===== src/rtl/mcp3_arb016.sv =====
// rtl/mcp3_arb016.sv - 16-way round-robin arbiter with hold-timeout watchdog
module mcp3_arb016 #(
    parameter int unsigned MAX_HOLD = 0,
    parameter int unsigned HOLD_W   = 8
) (
    input  logic        i_clock,
    input  logic        i_reset,
    input  logic [15:0] i_req,
    input  logic [15:0] i_req_en,
    input  logic        i_done,
    output logic        o_grant_valid,
    output logic [3:0]  o_grant_id,
    output logic [15:0] o_grant_onehot,
    output logic        o_timeout_err
);

    localparam logic [0:0] S_IDLE  = 1'b0;
    localparam logic [0:0] S_GRANT = 1'b1;

    logic [0:0]        r_state;
    logic [3:0]        r_rr_ptr;
    logic [3:0]        r_grant_id;
    logic [HOLD_W-1:0] r_hold_cnt;
    logic              r_timeout_err;

    logic [15:0]       w_elig;
    logic              w_found;
    logic [3:0]        w_winner;
    logic              w_timeout;

    assign w_elig = i_req & i_req_en;

    // Search upward from rr_ptr with wrap; the loop runs from the farthest
    // offset down so the nearest eligible requester is written last and wins.
    always_comb begin
        logic [3:0] v_idx;
        w_found  = 1'b0;
        w_winner = 4'd0;
        v_idx    = 4'd0;
        for (int i = 15; i >= 0; i--) begin
            v_idx = r_rr_ptr + 4'(i);
            if (w_elig[v_idx]) begin
                w_found  = 1'b1;
                w_winner = v_idx;
            end
        end
    end

    // hold_cnt is 0 in the first grant cycle, so MAX_HOLD-1 marks the last allowed cycle.
    always_comb begin
        w_timeout = 1'b0;
        if (MAX_HOLD != 0) begin
            w_timeout = (r_hold_cnt == HOLD_W'(MAX_HOLD - 1));
        end
    end

    // Arbitration FSM: pick in IDLE, hold in GRANT until done or watchdog expiry.
    always_ff @(posedge i_clock) begin
        if (i_reset) begin
            r_state       <= S_IDLE;
            r_rr_ptr      <= 4'd0;
            r_grant_id    <= 4'd0;
            r_hold_cnt    <= '0;
            r_timeout_err <= 1'b0;
        end else begin
            r_timeout_err <= 1'b0;
            case (r_state)
                S_IDLE: begin
                    if (w_found) begin
                        r_state    <= S_GRANT;
                        r_grant_id <= w_winner;
                        r_hold_cnt <= '0;
                    end
                end
                S_GRANT: begin
                    if (r_hold_cnt != {HOLD_W{1'b1}}) begin
                        r_hold_cnt <= r_hold_cnt + 1'b1;
                    end
                    if (i_done) begin
                        r_state  <= S_IDLE;
                        r_rr_ptr <= r_grant_id + 4'd1;
                    end else if (w_timeout) begin
                        r_state       <= S_IDLE;
                        r_rr_ptr      <= r_grant_id + 4'd1;
                        r_timeout_err <= 1'b1;
                    end
                end
                default: begin
                    r_state <= S_IDLE;
                end
            endcase
        end
    end

    assign o_grant_valid  = (r_state == S_GRANT);
    assign o_grant_id     = r_grant_id;
    assign o_grant_onehot = o_grant_valid ? (16'd1 << r_grant_id) : 16'd0;
    assign o_timeout_err  = r_timeout_err;

endmodule


===== config.mk =====
export PLATFORM = ihp-sg13g2
export DESIGN_NAME = mcp3_arb016
export DESIGN_NICKNAME = d
export VERILOG_FILES = /design/src/rtl/mcp3_arb016.sv
export SDC_FILE = /design/constraint.sdc
export NUM_CORES = 1
export LEC_CHECK = 0
export CAP_MARGIN = 20
export CORE_UTILIZATION = 62
export CTS_CLUSTER_DIAMETER = 40
export CTS_CLUSTER_SIZE = 6
export DETAILED_ROUTE_END_ITERATION = 12
export DONT_BUFFER_PORTS = 1
export PLACE_DENSITY = 0.8
export RECOVER_POWER = 100
export SLEW_MARGIN = 40
export SYNTH_ARGS = -nofsm -noshare
export SYNTH_HDL_FRONTEND = slang
export SYNTH_SLANG_ARGS = --single-unit

===== constraint.sdc =====
create_clock -name i_clock -period 2.1 [get_ports i_clock]
set_clock_uncertainty 0.1 [all_clocks]
set_input_delay 0.105 -clock i_clock [delete_from_list [all_inputs] [get_ports i_clock]]
set_output_delay 0.105 -clock i_clock [all_outputs]
set_load 0.01 [all_outputs]

==> results of run 1 <==
-- cell usage in the layout, fill, tap and decap left out, types with 6 or more instances in the layout --
master	count
a21o_1	8
a21oi_1	20
a221oi_1	14
a22oi_1	14
and2_1	29
buf_1	118
buf_2	15
buf_4	9
buf_8	13
dfrbpq_1	6
inv_1	13
mux2_1	50
mux2_2	7
mux4_1	33
nand2_1	50
nand2b_1	10
nand3_1	19
nor2_1	45
nor2b_1	9
nor3_1	11
o21ai_1	31
tiehi	9
xnor2_1	12
-- area by class of cell --
type                    instances  area (um^2)
inverters                      14         83.5
multi-input cells             406         5340
clock inverters                 1         5.44
flip-flops and latches          9          446
tie cells                      10         72.6
fillers                       376         2310
clock buffers                   3         43.5
repair buffers                158         1510
-- per-layer routing --
metal,wire [um],up-vias,track usage (%)
Metal5,79,-,0
Metal1,-,2027,-
Metal2,9070,2295,36.1
Metal3,8630,688,20.2
Metal4,4980,31,3.99
-- state kept, by name, indices dropped and copies added (netlist names) --
name / count
o_grant_id: 4
o_grant_valid: 1
r_rr_ptr: 4
-- kinds of logic (layout without fill, tap and decap cells) --
| kind of cell | after synthesis | count (layout) | share of synthesized area (%) |
|---|---|---|---|
| compound gates | 89 | 89 | 15.0 |
| xor+xnor | 13 | 13 | 3.01 |
| buf+inv | 61 | 176 | 8.22 |
| flops | 9 | 9 | 7.03 |
| mux | 90 | 90 | 36.6 |
| other cells | 2 | 10 | 0.232 |
| simple gates | 214 | 214 | 30.0 |
-- power by group --
| group | total (mW) | switching, mW | internal [mW] |
|---|---|---|---|
| Sequential | 0.278 | 0.0229 | 0.255 |
| Combinational | 1.07 | 0.568 | 0.501 |
| Clock | 0.103 | 0.0490 | 0.0540 |
| Total | 1.45 | 0.639 | 0.810 |
-- through the flow --
step	setup TNS [ps]	utilization (%)
2_1_floorplan	-2.78	-
3_3_place_gp	-389	69.9
3_5_place_dp	-583	69.9
4_1_cts	0	73.5
5_1_grt	-883	76.5
6_report	-663	76.5
-- critical path, cell delays in order (launching register included) --
cell and delay (ps):
dfrbpq_2 240, buf_8 110, buf_4 130, buf_2 140, nor2_1 80, a22oi_1 170, nand4_1 190, nand3_1 110
buf_4 130, and2_1 120, and4_1 190, or2_2 130, buf_1 90, a221oi_1 40, a221oi_1 150
-- final timing paths --
path	start	endpoint	slack [ps]	cells after the start
worst max-delay path	r_rr_ptr[2]$_SDFFE_PP0P_	o_grant_id[3]$_SDFFE_PP0P_	-180	14
worst min-delay path	i_done	o_grant_valid$_SDFF_PP0_	230	3
worst max register to register	r_rr_ptr[2]$_SDFFE_PP0P_	o_grant_id[3]$_SDFFE_PP0P_	-180	14
worst min register to register	o_grant_id[2]$_SDFFE_PP0P_	o_grant_id[2]$_SDFFE_PP0P_	270	2
-- repair_timing --
item	in CTS	in global routing
gates resized for setup	28	17
pin swaps	10	21
hold endpoints to repair	9	5
setup buffers	14	24
endpoints found under the setup margin	4	5
hold buffers	4	1
cloned	0	0
==> reports/metrics.yaml, run 1 <==
yosys.cell_count.top_type: "mux2_1"
p_per_area_mw_per_mm2: 193
netlist_instances: 478
grt_pass1_wl_um: 30100
hold_class: "primary input to flip-flop"
violations: "negative setup slack"
critical_path_arrival_ps: 2210
cap_violations: 0
end_kind: "flip-flop"
drcViolationCount: 0
post_drt_wl_per_cell_um: 37.9
gr-total-overflow: 0
dieHeight_um: 136
status: "finished, violations left"
cts_tree: "done"
syn_area_mm2: 0.00627
crit_type: "flip-flop to flip-flop"
die_width_um: 136
wl_um: 22800
yosys.area.top_type: "mux4_1"
layout.cells.non_filler: 601
dp.cells: 555
antennaDiodeCount: 0
cts_max_level: 1
ys_top_cells_by_count: "mux2_1 (56), nand2_1 (52), nor2_1 (46)"
fin_area_mm2: 0.00751
pre_cts_slack_ps: -163
place.gp.congestion: 0.600
synth_area_per_cell_um2: 13.1
routed_via_density: 8.39
clkLatencyLatePin_ps: 170
io_pins: 57
timing.hold.ws_ps: 233
p_leak_nw: 210
finalMaxSlewViolations: 0
yosys_most_used_dff: "dfrbpq_1"
cts_root_buffer: "buf_4"
die-area_mm2: 0.0184
cts_made_buffers: 3
clockBufferDepth: 2
initial_core_util_pct: 63.9
yosysWarnings: 1
clock_sinks: 9
grt_max_degree: 11
nets: 637
hold_viol_final: 0
drt_pass1_iterations: 5
setup_viol: 5
fin_crit_sh_pct: 109
rsz0062_at_grt: "yes"
startpoint_type: "flip-flop"
num_tap_cells: 0
port_buffers: 0
ir_worst_vdd_v: 0.00231
drv_fanout: 0
clkTransAtPathRegs_ps: 50
critPathMaxFanout: 7
rows: 26
synth_area_leaders: "mux4_1 (20%), mux2_1 (16%), dfrbpq_1 (7.0%), nand2_1 (6.0%), nor2_1 (5.3%)"
ant_nets: 0
synth_cell_types: 35
power_mw: 1.45
antenna_found_initial: 0
worst_slack_ps: -185
cp.required_ps: 2030
synth_seq_cells: 9
slew_headroom_pct: 84.7
grt_pass1_vias: 4341
period_needed_ps: 2280
areaGrowthSynthToFinish_pct: 19.7
grt_use_total_pct: 14.5
synth_top_area_share_pct: 20.1
coreArea_mm2: 0.00981
fmax_mhz: 438
hpwlAfterDp_um: 14400
route.vias.total: 5041
dpl_cell_area_mm2: 0.00686
ys_seq_area_share_pct: 7.03
drt_iter0_drc: 834
worstMarginPinSlew_ps: 383
drive_above_1_share_pct: 10.1
(Power assumes the default switching activity.)
==> inputs of run 2 (changes only) <==
- CORE_ASPECT_RATIO: not set -> 0.75
- CORE_MARGIN: not set -> 30
==> run 2 against run 1 <==
Net effect:
- the flow finishes with violations (negative hold slack, negative setup slack)
- worst setup slack better by 140 ps
- clock power decreased by 8%
- critical path depth decreased by 1
- first-iteration DRC count fell by 45%
- die area is 41% higher
- cell count rose by 0.50%
- combinational power about the same
- via count fell by 10%
- flip-flop and latch count unchanged
- utilization increased by 1.5 points
- power down 1.6%
- critical endpoint is now o_grant_id[2]$_SDFFE_PP0P_
==> reports/metrics.yaml, run 2 (synthesized netlist as in run 1, its figures left out) <==
p_per_area_mw_per_mm2: 190  # was 193 mW/mm^2
cpPeakStageDelay_ps: 240  # about the same
crit_chain: "buf_8, o21ai_1, buf_1, xnor2_1, buf_2, buf_2, mux2_2, nand2b_1, nand4_1, nor2b_1, a21oi_1, or4_1, o21ai_1"  # was buf_8, buf_4, buf_2, nor2_1, a22oi_1, nand4_1, nand3_1, buf_4, and2_1, and4_1, or2_2, buf_1, a221oi_1, a221oi_1
die-area_mm2: 0.0259  # was 0.0184 mm^2
cts-hold-fix-buffers: 4  # unchanged
period_needed_ps: 2150  # was 2280 ps
cts_max_level: 1  # unchanged
violations: "negative hold slack, negative setup slack"  # was negative setup slack
worstMarginPinSlew_ps: 276  # was 383 ps
crit_buf_inv: 4  # was 5
clkPwrFrac_pct: 6.7  # was 7.1%
path_delay_family: "simple AND/OR/NAND/NOR gates"  # unchanged
metal3_usage_pct: 15.8  # was 20.2%
n_fill_cell: 410  # was 376
grt.metal2_usage_pct: 22.9  # was 36.1%
areaGrowthSynthToFinish_pct: 19.7  # unchanged
drv_fanout: 0  # unchanged
cap_violations: 0  # unchanged
hpwlAfterDp_um: 16000  # was 14,400 um
post_drt_wl_per_cell_um: 32.9  # was 37.9 um
power.internal_mw: 0.821  # was 0.810 mW
gr-total-overflow: 0  # unchanged
grt_pass1_vias: 4162  # was 4,341
dpl_cell_area_mm2: 0.00703  # was 0.00686 mm^2
clkLatencyLatePin_ps: 170  # about the same
clock_sinks: 9  # unchanged
drive_above_1_share_pct: 10.6  # was 10.1%
routed_via_density: 7.51  # was 8.39
p_comb_share_pct: 74.1  # was 73.7%
reg2reg_depth: 13  # was 14
wl_um: 19900  # was 22,800 um
antennaDiodeCount: 0  # unchanged
end_kind: "flip-flop"  # unchanged
startpoint_type: "flip-flop"  # unchanged
min_from: "i_reset"  # was i_done
crit_type: "flip-flop to flip-flop"  # unchanged
fin_crit_sh_pct: 102  # was 109%
mostFrequentLayoutCells: "buf_1 (118), mux2_1 (52), nand2_1 (51)"  # was buf_1 (118), nand2_1 (50), mux2_1 (50)
power_mw: 1.43  # was 1.45 mW
grt_use_total_pct: 9.59  # was 14.5%
mostFrequentLayoutCell: "buf_1"  # unchanged
antenna_found_initial: 0  # unchanged
initial_core_util_pct: 65.2  # was 63.9%
rows: 22  # was 26
status: "finished, violations left"  # unchanged
fmax_mhz: 466  # was 438 MHz
r2r-end: "o_grant_id[2]$_SDFFE_PP0P_"  # was o_grant_id[3]$_SDFFE_PP0P_
coreArea_mm2: 0.00962  # was 0.00981 mm^2
setup_viol: 3  # was 5
place.gp.congestion: 0.624  # was 0.600
ir_worst_vdd_v: 0.00346  # was 0.00231 V
ant_nets: 0  # unchanged
grt_pass1_wl_um: 29100  # was 30,100 um
timing.hold.ws_ps: -112  # was 233 ps
port_buffers: 0  # unchanged
holdPathStages: 1  # was 3
fin_area_mm2: 0.00751  # unchanged
num_tap_cells: 0  # unchanged
postLayoutCoreUtil_pct: 78.0  # was 76.5%
critPathMaxFanout: 7  # unchanged
die_width_um: 176  # was 136 um
hold_viol_final: 5  # was 0
p_switching_mw: 0.606  # was 0.639 mW
nets: 640  # was 637
finalMaxSlewViolations: 0  # unchanged
cp.depth: 13  # was 14
reg2reg_from: "r_rr_ptr[1]$_SDFFE_PP0P_"  # was r_rr_ptr[2]$_SDFFE_PP0P_
slew_headroom_pct: 89.0  # was 84.7%
seqPwrFrac_pct: 19.2  # about the same
clkTransAtPathRegs_ps: 40  # was 50 ps
cts_root_buffer: "buf_4"  # unchanged
grt_busiest_layer: "Metal2"  # unchanged
grt_use_metal4_pct: 0.464  # was 3.99%
drt_iter0_drc: 458  # was 834
drcViolationCount: 0  # unchanged
grt_max_degree: 11  # unchanged
rsz0062_at_grt: "yes"  # unchanged
worst_slack_ps: -46.6  # was -185 ps
cts_tree: "done"  # unchanged
drt_pass1_iterations: 5  # unchanged
finalSetupTns_ps: -85.8  # was -663 ps
dieHeight_um: 147  # was 136 um
critical_path_arrival_ps: 2090  # was 2210 ps
cp.required_ps: 2040  # was 2030 ps
swShare_pct: 42.5  # was 44.1%
cpMaxStageDelayCell: "mux2_2"  # was dfrbpq_2
io_pins: 57  # unchanged
route.vias.total: 4536  # was 5,041
clockBufferDepth: 2  # unchanged
p_leak_nw: 185  # was 210 nW
hold_path_end: "o_grant_id[1]$_SDFFE_PP0P_"  # was o_grant_valid$_SDFF_PP0_
hold_class: "primary input to flip-flop"  # unchanged
cts_made_buffers: 3  # unchanged
rrSetupSlack_ps: -50  # was -180 ps
## run 2: cell types whose count changed in the layout (fill, tap and decap cells not counted), moves of 2 or more
cell / before / now
inv_1: 13 / 11
inv_2: 1 / 3
buf_4: 9 / 7
mux2_2: 7 / 5
mux2_1: 50 / 52
buf_2: 15 / 22
## run 2: routing by layer
layer | vias up | part of all wire, % | wire length [um]
Metal1 | 2027 | - | -
Metal2 | 2107 | 45 | 8940
Metal3 | 385 | 45 | 8860
Metal4 | 17 | 10 | 2020
Metal5 | - | 0.40 | 79
## run 2: worst max-delay path by stage
stage	from	end	slack (ps)
2_1_floorplan	r_rr_ptr[0]$_SDFFE_PP0P_	o_grant_id[1]$_SDFFE_PP0P_	-2
3_3_place_gp	r_rr_ptr[1]$_SDFFE_PP0P_	o_grant_id[0]$_SDFFE_PP0P_	-60
3_5_place_dp	r_rr_ptr[1]$_SDFFE_PP0P_	o_grant_id[0]$_SDFFE_PP0P_	-150
4_1_cts	r_rr_ptr[2]$_SDFFE_PP0P_	o_grant_id[3]$_SDFFE_PP0P_	3
5_1_grt	r_rr_ptr[0]$_SDFFE_PP0P_	o_grant_id[2]$_SDFFE_PP0P_	-150
6_report	r_rr_ptr[1]$_SDFFE_PP0P_	o_grant_id[2]$_SDFFE_PP0P_	-50
## run 2: repair_timing
action | CTS | global route
pin swaps | 7 | 19
endpoints found under the setup margin | 4 | 5
setup buffers | 12 | 13
resized for setup | 20 | 20
endpoints found under the hold margin | 9 | 5
## run 2: power by group through the flow
stage,Clock [mW],Combinational [mW],Sequential [mW]
after floorplan,0,0.672,0.266
after global placement,0,0.918,0.275
after detailed placement,0,0.948,0.276
after CTS,0.0973,0.980,0.273
after global routing,0.107,1.11,0.276
final,0.0952,1.06,0.274
## run 2: stage by stage
stage	setup WS [ps]	std cells	hold WS [ps]
final	-46.6	604	-112
after global routing	-151	604	-114
after CTS	3.30	591	-110
after detailed placement	-149	571	66.3
after global placement	-64.7	571	69.2
after floorplan	-2.03	486	178
## run 2: area by class of cell
type                            count  area, um^2  area share [%]
Clock buffer                        3        43.5           0.580
Clock inverter                      1        5.44          0.0725
Inverter                           14        87.1            1.16
Multi-Input combinational cell    406        5340            71.2
Sequential cell                     9         446            5.95
Tie cell                           10        72.6           0.967
Timing Repair Buffer              161        1510            20.1
==> inputs of run 3 (changes only) <==
- ABC_AREA: not set -> 1
- CORE_UTILIZATION: 62 -> 61
- PLACE_DENSITY: 0.8 -> 0.79
==> run 3 against run 2 <==
Net effect:
- critical path depth is 14 higher
- die area is 22% lower
- synthesized cell count is 10% lower
- sequential share of layout area is 3.2 points higher
- critical endpoint unchanged
- highest routed layer unchanged
- the run ends with negative setup slack unresolved
==> reports/metrics.yaml, run 3 <==
crit_type: "flip-flop to flip-flop"  # unchanged
cpPeakStageDelay_ps: 210  # was 240 ps
antenna_found_initial: 0  # unchanged
critPathMaxFanout: 7  # unchanged
mostFrequentLayoutCell: "nand2_1"  # was buf_1
cts_made_buffers: 3  # unchanged
finalSetupTns_ps: -152  # was -85.8 ps
p_leak_nw: 128  # was 185 nW
clkPwrFrac_pct: 7.4  # was 6.7%
hold_viol_final: 0  # was 5
die-area_mm2: 0.0203  # was 0.0259 mm^2
fin_crit_sh_pct: 103  # was 102%
routed_via_density: 6.32  # was 7.51
path_common_cell: "nand2_2"
power_mw: 1.28  # was 1.43 mW
metal3_usage_pct: 13.0  # was 15.8%
mostFrequentLayoutCells: "nand2_1 (100), buf_1 (81), nand3_1 (67)"  # was buf_1 (118), mux2_1 (52), nand2_1 (51)
worstMarginPinSlew_ps: 334  # was 276 ps
place.gp.congestion: 0.587  # was 0.624
status: "finished, violations left"  # unchanged
post_drt_wl_per_cell_um: 23.9  # was 32.9 um
startpoint_type: "flip-flop"  # unchanged
clockBufferDepth: 2  # unchanged
setup_viol: 4  # was 3
yosys.cell_count.top_type: "nand2_1"  # was mux2_1
yosys.area.top_type: "nand2_1"  # was mux4_1
path_delay_family: "simple AND/OR/NAND/NOR gates"  # unchanged
postLayoutCoreUtil_pct: 75.6  # was 78.0%
power.internal_mw: 0.649  # was 0.821 mW
min_from: "i_done"  # was i_reset
dieHeight_um: 131  # was 147 um
crit_buf_inv: 3  # was 4
nets: 554  # was 640
finalMaxSlewViolations: 0  # unchanged
cp.required_ps: 2050  # was 2040 ps
violations: "negative setup slack"  # was negative hold slack, negative setup slack
ant_nets: 0  # unchanged
seqPwrFrac_pct: 21.5  # was 19.2%
clock_sinks: 9  # unchanged
clkLatencyLatePin_ps: 170  # about the same
drcViolationCount: 0  # unchanged
grt_use_total_pct: 7.86  # was 9.59%
drt_iter0_drc: 314  # was 458
swShare_pct: 49.2  # was 42.5%
period_needed_ps: 2160  # was 2150 ps
p_per_area_mw_per_mm2: 263  # was 190 mW/mm^2
cpMaxStageDelayCell: "dfrbpq_2"  # was mux2_2
r2r-end: "o_grant_id[2]$_SDFFE_PP0P_"  # unchanged
ir_worst_vdd_v: 0.00309  # was 0.00346 V
syn_area_mm2: 0.00412  # was 0.00627 mm^2
yosys_most_used_dff: "dfrbpq_1"  # unchanged
worst_slack_ps: -63.3  # was -46.6 ps
ys_top_cells_by_count: "nand2_1 (109), nand3_1 (67), a21oi_1 (43)"  # was mux2_1 (56), nand2_1 (52), nor2_1 (46)
num_tap_cells: 0  # unchanged
startpoint: "r_rr_ptr[0]$_SDFFE_PP0P_"  # was r_rr_ptr[1]$_SDFFE_PP0P_
areaGrowthSynthToFinish_pct: 18.2  # was 19.7%
synth_area_leaders: "nand2_1 (19%), nand3_1 (15%), dfrbpq_1 (11%), a21oi_1 (9.5%), nand2_2 (7.7%)"  # was mux4_1 (20%), mux2_1 (16%), dfrbpq_1 (7.0%), nand2_1 (6.0%), nor2_1 (5.3%)
end_kind: "flip-flop"  # unchanged
netlist_instances: 429  # was 478
die_width_um: 155  # was 176 um
synth_top_area_share_pct: 19.2  # was 20.1%
layout.cells.non_filler: 518  # was 604
fmax_mhz: 462  # was 466 MHz
initial_core_util_pct: 64.0  # was 65.2%
cts_max_level: 1  # unchanged
yosysWarnings: 1  # unchanged
drive_above_1_share_pct: 14.9  # was 10.6%
drt_pass1_iterations: 5  # unchanged
clkTransAtPathRegs_ps: 40  # about the same
ys_seq_area_share_pct: 10.7  # was 7.03%
reg2reg_depth: 27  # was 13
hold_path_end: "r_rr_ptr[0]$_SDFFE_PP0P_"  # was o_grant_id[1]$_SDFFE_PP0P_
grt_pass1_wl_um: 18900  # was 29,100 um
reg2reg_from: "r_rr_ptr[0]$_SDFFE_PP0P_"  # was r_rr_ptr[1]$_SDFFE_PP0P_
p_switching_mw: 0.629  # was 0.606 mW
rows: 18  # was 22
slew_headroom_pct: 86.7  # was 89.0%
synth_cell_types: 31  # was 35
port_buffers: 0  # unchanged
coreArea_mm2: 0.00643  # was 0.00962 mm^2
grt_pass1_vias: 3107  # was 4,162
gr-total-overflow: 0  # unchanged
hpwlAfterDp_um: 10000  # was 16,000 um
synth_seq_cells: 9  # unchanged
rrSetupSlack_ps: -60  # was -50 ps
route.vias.total: 3275  # was 4,536
dp.cells: 490  # was 571
pre_cts_slack_ps: -119  # was -149 ps
grt.metal2_usage_pct: 18.3  # was 22.9%
cts_tree: "done"  # unchanged
cap_violations: 0  # unchanged
antennaDiodeCount: 0  # unchanged
synth_area_per_cell_um2: 9.60  # was 13.1 um^2
grt_use_metal4_pct: 0.658  # was 0.464%
critical_path_arrival_ps: 2120  # was 2090 ps
rsz0062_at_grt: "yes"  # unchanged
p_comb_share_pct: 71.2  # was 74.1%
cts_root_buffer: "buf_4"  # unchanged
drv_fanout: 0  # unchanged
io_pins: 57  # unchanged
grt_max_degree: 9  # was 11
wl_um: 12400  # was 19,900 um
grt_busiest_layer: "Metal2"  # unchanged
holdPathStages: 2  # was 1
hold_class: "primary input to flip-flop"  # unchanged
==> run 3: cell types whose count changed in the layout (fill, tap and decap cells not counted), sizes merged, moves of 23 or more <==
| cell | before | now |
|---|---|---|
| nand2 | 52 | 138 |
| mux4 | 33 | 0 |
| inv | 15 | 39 |
| and2 | 31 | 1 |
| mux2 | 57 | 0 |
| a21oi | 22 | 45 |
| buf | 160 | 96 |
| nand3 | 19 | 67 |
==> run 3: metrics by stage <==
stage	area, um^2	hold WS, ps
after floorplan	4170	54.9
after CTS	4660	8.98
final	4860	15.1
after global routing	4860	12.2
after global placement	4530	58.9
after detailed placement	4530	59.4
==> run 3: power groups by stage <==
stage / sequential, mW / combinational (mW) / clock [mW]
after global placement: 0.274 / 0.783 / 0
after global routing: 0.277 / 0.989 / 0.102
after floorplan: 0.267 / 0.600 / 0
final: 0.275 / 0.910 / 0.0940
after CTS: 0.274 / 0.824 / 0.0972
after detailed placement: 0.275 / 0.807 / 0
==> run 3: kinds of logic (layout without fill, tap and decap cells) <==
group,count (synthesis),count (layout),synth area share [%]
compound gates,70,70,16.2
xor+xnor,10,10,3.53
buf+inv,55,136,11.0
flops,9,9,10.7
other cells,2,10,0.353
simple gates,283,283,58.2
==> run 3: worst register-to-register path: stages (launching register included) <==
cell and delay [ps]:
dfrbpq_2 210, buf_8 90, nor2_1 50, nor2_1 110
nand2b_2 150, buf_2 100, nand3_1 110, nand2_1 60
inv_1 70, nand2_2 50, nand2_2 110, a21oi_1 90
nor2b_2 120, nand2_2 50, nand2_2 30, nand2_2 50
nand2_2 40, nand2_2 50, nand2_2 30, nand2_2 40
nand2_2 30, nand2_2 40, nand2_2 30, nand2_2 40
nand2_2 40, nand2_2 60, nand2_2 40, a21oi_2 50
==> run 3: worst max-delay path by stage <==
stage / end / depth (start not counted)
4_1_cts: o_grant_id[2]$_SDFFE_PP0P_ / 28
5_1_grt: o_grant_id[2]$_SDFFE_PP0P_ / 27
3_3_place_gp: o_grant_id[2]$_SDFFE_PP0P_ / 26
6_report: o_grant_id[2]$_SDFFE_PP0P_ / 27
2_1_floorplan: o_grant_id[2]$_SDFFE_PP0P_ / 25
3_5_place_dp: o_grant_id[2]$_SDFFE_PP0P_ / 26
==> run 3: final cells by class <==
type | instances | area [um^2]
Clock buffer | 3 | 43.5
Fill cell | 313 | 1570
Tie cell | 10 | 72.6
Timing Repair Buffer | 94 | 791
Inverter | 38 | 236
Multi-Input combinational cell | 363 | 3270
Sequential cell | 9 | 446
Clock inverter | 1 | 5.44
==> run 3: timing repair <==
item / in CTS / in global routing
hold buffers: 1 / 0
setup buffers: 7 / 16
pin swaps: 1 / 22
gates resized for setup: 5 / 19
setup endpoints to repair: 4 / 5
cloned: 0 / 0
endpoints found under the hold margin: 3 / 0
==> run 3: per-layer routing <==
metal | vias to the layer above | routed length (um)
Metal4 | 3 | 1100
Metal2 | 1454 | 5860
Metal1 | 1586 | -
Metal5 | - | 24
Metal3 | 232 | 5370
